==> src/rtl/mem_wb_unit.sv <==
// rtl/mem_wb_unit.sv - memory/writeback stage with one instruction in flight
// Latches an EX instruction, performs one data-memory access, then emits a one-cycle writeback.
module mem_wb_unit #(
    parameter int XLEN       = 32,
    parameter int ADDR_WIDTH = 32
) (
    input  logic                  clk,
    input  logic                  rst,
    input  logic                  in_valid,
    output logic                  in_ready,
    input  logic [4:0]            in_load_op,
    input  logic [2:0]            in_store_op,
    input  logic                  in_need_dstE,
    input  logic                  in_sel_reg,
    input  logic [4:0]            in_rd,
    input  logic [XLEN-1:0]       in_valE,
    input  logic [XLEN-1:0]       in_store_data,
    input  logic                  in_wen_csr,
    input  logic [XLEN-1:0]       in_wen_csr_index,
    input  logic [XLEN-1:0]       in_valE_csr,
    output logic                  req_valid,
    input  logic                  req_ready,
    output logic                  req_wen,
    output logic [ADDR_WIDTH-1:0] req_addr,
    output logic [XLEN-1:0]       req_wdata,
    output logic [3:0]            req_wmask,
    input  logic                  rsp_valid,
    input  logic [XLEN-1:0]       rsp_rdata,
    output logic                  wb_need_dstE,
    output logic [4:0]            wb_rd,
    output logic [XLEN-1:0]       wb_res,
    output logic                  wb_wen_csr,
    output logic [XLEN-1:0]       wb_wen_csr_index,
    output logic [XLEN-1:0]       wb_valE_csr,
    output logic                  misalign
);

    typedef enum logic [1:0] {S_IDLE, S_REQ, S_WAIT, S_WB} state_t;

    typedef struct packed {
        logic [4:0]      load_op;   // {lhu,lbu,lw,lh,lb}
        logic [2:0]      store_op;  // {sw,sh,sb}
        logic            need;
        logic            sel;
        logic [4:0]      rd;
        logic [XLEN-1:0] vale;
        logic [XLEN-1:0] sdata;
        logic            wen_csr;
        logic [XLEN-1:0] csr_idx;
        logic [XLEN-1:0] csr_val;
    } fields_t;

    state_t          state_q, state_d;
    fields_t         fld_q, fld_d, in_fld, cur;
    logic            mis_q, mis_d, mis_in, mem_in;
    logic [4:0]      wb_rd_q, wb_rd_d;
    logic [XLEN-1:0] wb_res_q, wb_res_d, wb_idx_q, wb_idx_d, wb_val_q, wb_val_d;
    logic [1:0]      off_q;

    function automatic logic [XLEN-1:0] load_ext(input logic [4:0] op, input logic [1:0] off,
                                                 input logic [XLEN-1:0] w);
        logic [7:0]  b;
        logic [15:0] h;
        b = w[{off, 3'b000} +: 8];
        h = w[{off[1], 4'b0000} +: 16];
        if (op[0])      load_ext = {{(XLEN-8){b[7]}}, b};
        else if (op[3]) load_ext = {{(XLEN-8){1'b0}}, b};
        else if (op[1]) load_ext = {{(XLEN-16){h[15]}}, h};
        else if (op[4]) load_ext = {{(XLEN-16){1'b0}}, h};
        else            load_ext = w;
    endfunction

    assign in_fld = '{load_op: in_load_op, store_op: in_store_op, need: in_need_dstE,
                      sel: in_sel_reg, rd: in_rd, vale: in_valE, sdata: in_store_data,
                      wen_csr: in_wen_csr, csr_idx: in_wen_csr_index, csr_val: in_valE_csr};
    // Writeback can be entered straight from IDLE, before the latched copy exists.
    assign cur    = (state_q == S_IDLE) ? in_fld : fld_q;
    assign mem_in = (|in_load_op) | (|in_store_op);
    assign mis_in = ((in_load_op[4] | in_load_op[1] | in_store_op[1]) & in_valE[0]) |
                    ((in_load_op[2] | in_store_op[2]) & (|in_valE[1:0]));

    always_comb begin
        state_d  = state_q;
        fld_d    = fld_q;
        mis_d    = mis_q;
        wb_rd_d  = wb_rd_q;
        wb_res_d = wb_res_q;
        wb_idx_d = wb_idx_q;
        wb_val_d = wb_val_q;
        case (state_q)
            S_IDLE: if (in_valid) begin
                fld_d   = in_fld;
                mis_d   = mis_in;
                state_d = (mem_in && !mis_in) ? S_REQ : S_WB;
            end
            S_REQ:  if (req_ready) state_d = S_WAIT;
            S_WAIT: if (rsp_valid) state_d = S_WB;
            default: state_d = S_IDLE;
        endcase
        if (state_d == S_WB && state_q != S_WB) begin
            wb_rd_d  = cur.rd;
            wb_idx_d = cur.csr_idx;
            wb_val_d = cur.csr_val;
            wb_res_d = cur.sel ? cur.vale : load_ext(cur.load_op, cur.vale[1:0], rsp_rdata);
        end
    end

    always_ff @(posedge clk) begin
        if (rst) begin
            state_q  <= S_IDLE;
            fld_q    <= '0;
            mis_q    <= 1'b0;
            wb_rd_q  <= '0;
            wb_res_q <= '0;
            wb_idx_q <= '0;
            wb_val_q <= '0;
        end else begin
            state_q  <= state_d;
            fld_q    <= fld_d;
            mis_q    <= mis_d;
            wb_rd_q  <= wb_rd_d;
            wb_res_q <= wb_res_d;
            wb_idx_q <= wb_idx_d;
            wb_val_q <= wb_val_d;
        end
    end

    assign off_q     = fld_q.vale[1:0];
    assign in_ready  = (state_q == S_IDLE);
    assign req_valid = (state_q == S_REQ);
    assign req_wen   = |fld_q.store_op;
    assign req_addr  = {fld_q.vale[ADDR_WIDTH-1:2], 2'b00};

    always_comb begin
        req_wmask = 4'b0000;
        req_wdata = fld_q.sdata;
        if (fld_q.store_op[0]) begin
            req_wmask = 4'b0001 << off_q;
            req_wdata = {(XLEN/8){fld_q.sdata[7:0]}};
        end else if (fld_q.store_op[1]) begin
            req_wmask = 4'b0011 << off_q;
            req_wdata = {(XLEN/16){fld_q.sdata[15:0]}};
        end else if (fld_q.store_op[2]) begin
            req_wmask = 4'hF;
        end
    end

    assign wb_need_dstE     = (state_q == S_WB) & fld_q.need & ~mis_q;
    assign wb_wen_csr       = (state_q == S_WB) & fld_q.wen_csr & ~mis_q;
    assign misalign         = (state_q == S_WB) & mis_q;
    assign wb_rd            = wb_rd_q;
    assign wb_res           = wb_res_q;
    assign wb_wen_csr_index = wb_idx_q;
    assign wb_valE_csr      = wb_val_q;

endmodule

==> config.mk <==
export PLATFORM = ihp-sg13g2
export DESIGN_NAME = mem_wb_unit
export DESIGN_NICKNAME = d
export VERILOG_FILES = /design/src/rtl/mem_wb_unit.sv
export SDC_FILE = /design/constraint.sdc
export NUM_CORES = 1
export LEC_CHECK = 0
export BUFFER_PORTS_ARGS = -buffer_cell sg13g2_buf_1
export CORE_MARGIN = 25
export CORE_UTILIZATION = 55
export CTS_CLUSTER_DIAMETER = 100
export DETAILED_ROUTE_END_ITERATION = 8
export PLACE_DENSITY_LB_ADDON = 0.3
export SLEW_MARGIN = 25
export SYNTH_ARGS = -nofsm -noshare
export SYNTH_HDL_FRONTEND = slang
export SYNTH_SLANG_ARGS = --single-unit
==> constraint.sdc <==
create_clock -name clk -period 2.2 [get_ports clk]
set_clock_uncertainty 0.15 [all_clocks]
set_input_delay 0 -clock clk [delete_from_list [all_inputs] [get_ports clk]]
set_output_delay 0 -clock clk [all_outputs]
set_load 0.005 [all_outputs]
==> implementation parameters <==
Parameter                              Value

Critical path
  Highest cell delay on the worst timing path    0.38 ns
  CP top delay family    buffers and inverters
  Ordered cell list for the critical path    or2_1 -> inv_8 -> mux2_1 -> buf_4 -> o21ai_1 -> nand3_1 -> dlygate4sd3_1 -> nand4_1 -> a21oi_1
  Data required time of the critical path    2.21 ns
  Slowest cell on crit path    sg13g2_dlygate4sd3_1
  Launching element type of the critical path    register
  Start of the worst register-to-register path    state_q[0]$_SDFF_PP0_
  Worst R2R Path Depth    9
  Launch point of the worst path    state_q[0]$_SDFF_PP0_
  Critical Path End Type    register
  CP max FO    7
  Number of buffers and inverters on the critical path    3
  Signal arrival time at the worst endpoint    2.14 ns
  Critical path start-end classification    register to register
  Stages on worst setup path    9

Detailed routing
  Total length of routed Metal4 wires    5990 µm
  Total wire length    69,600 µm
  Detail-routed via count per cell    roughly 5.9
  TritonRoute pass-1 iters    5
  Top routing layer in use    Metal5
  Sum of routed wire segments on Metal2    35,400 µm
  Starting DRT DRC Count    1,232
  Total number of vias    13,900
  Antenna-violating nets left    0
  Post-detailed-route DRC marker count    0
  Wire length per cell after detailed routing    about 30 µm
  DR WL Metal3    between 20,000 and 30,000 µm

CTS
  Maximum number of buffers from clock root to sink    3
  Number of sinks driven by the clock tree    ~250
  Register clock-pin slew on the reported worst setup and hold paths    0.03 ns
  Deepest level of the CTS H-tree    3
  CTS buffer count    40
  Clock tree from TritonCTS    built
  Source-to-sink clock delay at the later pin of the worst-skew pair    between 0.2 and 0.3 ns
  Root buffer cell    sg13g2_buf_8

Global routing
  Via count of the first global-routing pass    roughly 14,000
  Antenna violations before repair    0
  Maximum number of pins on one net before global-route repair    9
  Overflow left after global routing    0
  Total GRT Usage    13.5%
  Wire length of the first global-routing pass    104,000 µm

Pwr
  Clock network power share    28.3%
  Worst vdd rail ir drop    0.00739 V
  Logic gate share of total power    between 10% and 20%
  Internal Pwr Total    10.3 mW
  Share of power burned in registers    between 50% and 60%
  Power per Cell Area    405 nW/µm²
  Leakage component of the power    844 nW
  Switching part of the total    22.3%
  Sw power    2.97 mW

Layout
  Number of filler cells placed in the layout    1,726
  Nets    ~2,500
  Non-filler instance count after layout    2,347
  Most frequent cells in the layout    sg13g2_buf_1 (521), sg13g2_nand2_1 (313), sg13g2_dfrbpq_1 (247), sg13g2_tiehi (247), sg13g2_dlygate4sd3_1 (185)
  Most common cell after layout, fill and taps aside    sg13g2_buf_1
  Antenna cells    0
  Post-synthesis to final-layout area growth    37.3%
  Share of final-layout standard cells stronger than drive strength 1    approximately 2.6%
  Fin area    32,800 µm²

STA
  Measured slew at the worst slew-check pin    0.366 ns
  Worst slew margin relative to its limit    85.4%
  Highest clock rate    0.471 GHz
  Final critical delay including setup and external delays    2.12 ns
  Portion of the clock cycle consumed by the worst path in the final layout    96.5%
  Number of max-slew violations in the final report    0
  Pins over their fanout limit    0
  Unrepaired setup endpoints after global routing    true
  Final Hold Viols    0
  Final setup violation count    0
  Min setup slack post-route    0.0768 ns
  Fin Setup TNS    0 ns
  Worst Hold Slack    0.0190 ns

Synth
  Post-Synthesis Cells    1,506
  Syn avg cell area    15.9 µm²
  Number of synthesized register bits    247
  Library cells used by synthesis    31
  Yosys Warn Count    1
  Synthesized area    23,900 µm²
  Sequential cell area fraction in the yosys report    50.7%

Floorplanning
  I/O pin count    356
  Die area    66,700 µm²
  Die height    around 260 µm
  Placeable core region    42,400 µm²
  Num tapcells    0
  Row cnt    54
  Horizontal die dimension    258 µm
  Starting density of the core    56.3%

Worst hold path
  Beginning of the worst hold path    rst
  Hold Path Class    input port to register
  Count of cells along the worst hold path    3

Place
  Worst slack at placement    0.137 ns
  Cell Area, Placed    28,100 µm²
  Number of placed instances with taps included    2,118
  DP Wirelength    50,200 µm
  Global placer's final weighted congestion    0.589
  Count of buffers inserted at the top-level ports    353

Job
  Max cap viols    0

Outcome
  Run status    complete, no violations
==> power by group through the flow <==
stage	logic, mW	registers, mW	clock network (mW)
6_report	2.56	6.97	3.75
5_1_grt	2.80	7.00	3.92
4_1_cts	2.47	6.95	3.75
3_5_place_dp	2.22	7.00	0
3_3_place_gp	2.17	6.98	0
2_1_floorplan	1.53	6.95	0
==> worst reg2reg max path, delay by kind of cell (launching register included) <==
family / cells / stage delay (ns)
AOI/OAI and AO/OA: 2 / 0.20
buffers and inverters: 3 / 0.66
DFF: 1 / 0.22
muxes: 1 / 0.31
and+or+nand+nor: 3 / 0.46
==> per-stage QoR <==
step / util (%) / total power, mW
finish: 77.3 / 13.3
global route: 77.3 / 13.7
CTS: 77.2 / 13.2
detailed placement: 66.2 / 9.22
global placement: 66.2 / 9.16
floorplan: - / 8.48
==> Yosys cell counts <==
| cell type | count | area share [%] |
|---|---|---|
| sg13g2_tiehi | 1 | 0.030 |
| sg13g2_buf_4 | 4 | 0.24 |
| sg13g2_buf_8 | 13 | 1.3 |
| sg13g2_or2_1 | 4 | 0.15 |
| sg13g2_nor2b_1 | 3 | 0.11 |
| sg13g2_nor2_2 | 3 | 0.14 |
| sg13g2_nor4_1 | 6 | 0.27 |
| sg13g2_nand4_1 | 8 | 0.36 |
| sg13g2_a21o_1 | 5 | 0.27 |
| sg13g2_and2_1 | 27 | 1.0 |
| sg13g2_nor3_2 | 1 | 0.068 |
| sg13g2_a22oi_1 | 8 | 0.36 |
| sg13g2_and3_1 | 1 | 0.053 |
| sg13g2_tielo | 1 | 0.030 |
| sg13g2_o21ai_1 | 75 | 2.8 |
| sg13g2_or4_1 | 1 | 0.061 |
| sg13g2_inv_1 | 27 | 0.62 |
| sg13g2_inv_8 | 1 | 0.076 |
| sg13g2_nand3b_1 | 5 | 0.27 |
| sg13g2_buf_1 | 129 | 3.9 |
| sg13g2_mux4_1 | 6 | 0.96 |
| sg13g2_nand2b_1 | 6 | 0.23 |
| sg13g2_a21oi_1 | 174 | 6.6 |
| sg13g2_mux2_1 | 115 | 8.7 |
| sg13g2_nand2_1 | 314 | 9.5 |
| sg13g2_a221oi_1 | 2 | 0.12 |
| sg13g2_nand3_1 | 54 | 2.1 |
| sg13g2_nor3_1 | 88 | 3.3 |
| sg13g2_nor2_1 | 157 | 4.8 |
| sg13g2_buf_2 | 20 | 0.76 |
| sg13g2_dfrbpq_1 | 247 | 51 |
==> flip-flops by register name (all words and copies together), names as in the netlist <==
signal	flops
wb_res	32
state_q	2
fld_q	113
req_addr	30
wb_valE_csr	32
mis_q	1
wb_wen_csr_index	32
wb_rd	5
==> cells by family after synthesis <==
kind of cell / Yosys count / synth area share (%)
compound gates: 264 / 10.2
buf+inv: 194 / 6.90
flops: 247 / 50.7
mux: 121 / 9.70
other cells: 2 / 0.0608
simple gates: 678 / 22.5
==> path summary, 6_finish.rpt <==
check | slack [ns] | endpoint
max reg2reg | 0.08 | wb_res[6]$_SDFFE_PP0P_
max | 0.08 | wb_res[6]$_SDFFE_PP0P_
min reg2reg | 0.14 | wb_res[23]$_SDFFE_PP0P_
min | 0.02 | fld_q[25]$_SDFFE_PP0P_
==> area by class of cell <==
cell class | count | area [µm²] | share of cell area (%)
Multi-Input combinational cell | 1063 | 10100 | 30.9
Inverter | 28 | 165 | 0.503
Clock buffer | 41 | 1660 | 5.07
Clock inverter | 1 | 5.44 | 0.0166
Timing Repair Buffer | 718 | 6920 | 21.1
Tie cell | 249 | 1810 | 5.51
Sequential cell | 247 | 12100 | 36.9
==> repair_timing <==
item | in CTS | in global routing
setup buffers | 0 | 2
gates resized for setup | 0 | 5
endpoints found under the setup margin | 0 | 27
hold endpoints to repair | 247 | 1
hold buffers | 184 | 1
==> metal layers <==
layer,GRT usage [%],up-vias
Metal1,-,6649
Metal5,0,-
Metal2,35.0,6518
Metal3,19.2,728
Metal4,1.74,11
No activity file was read; power rests on OpenSTA's default activity.
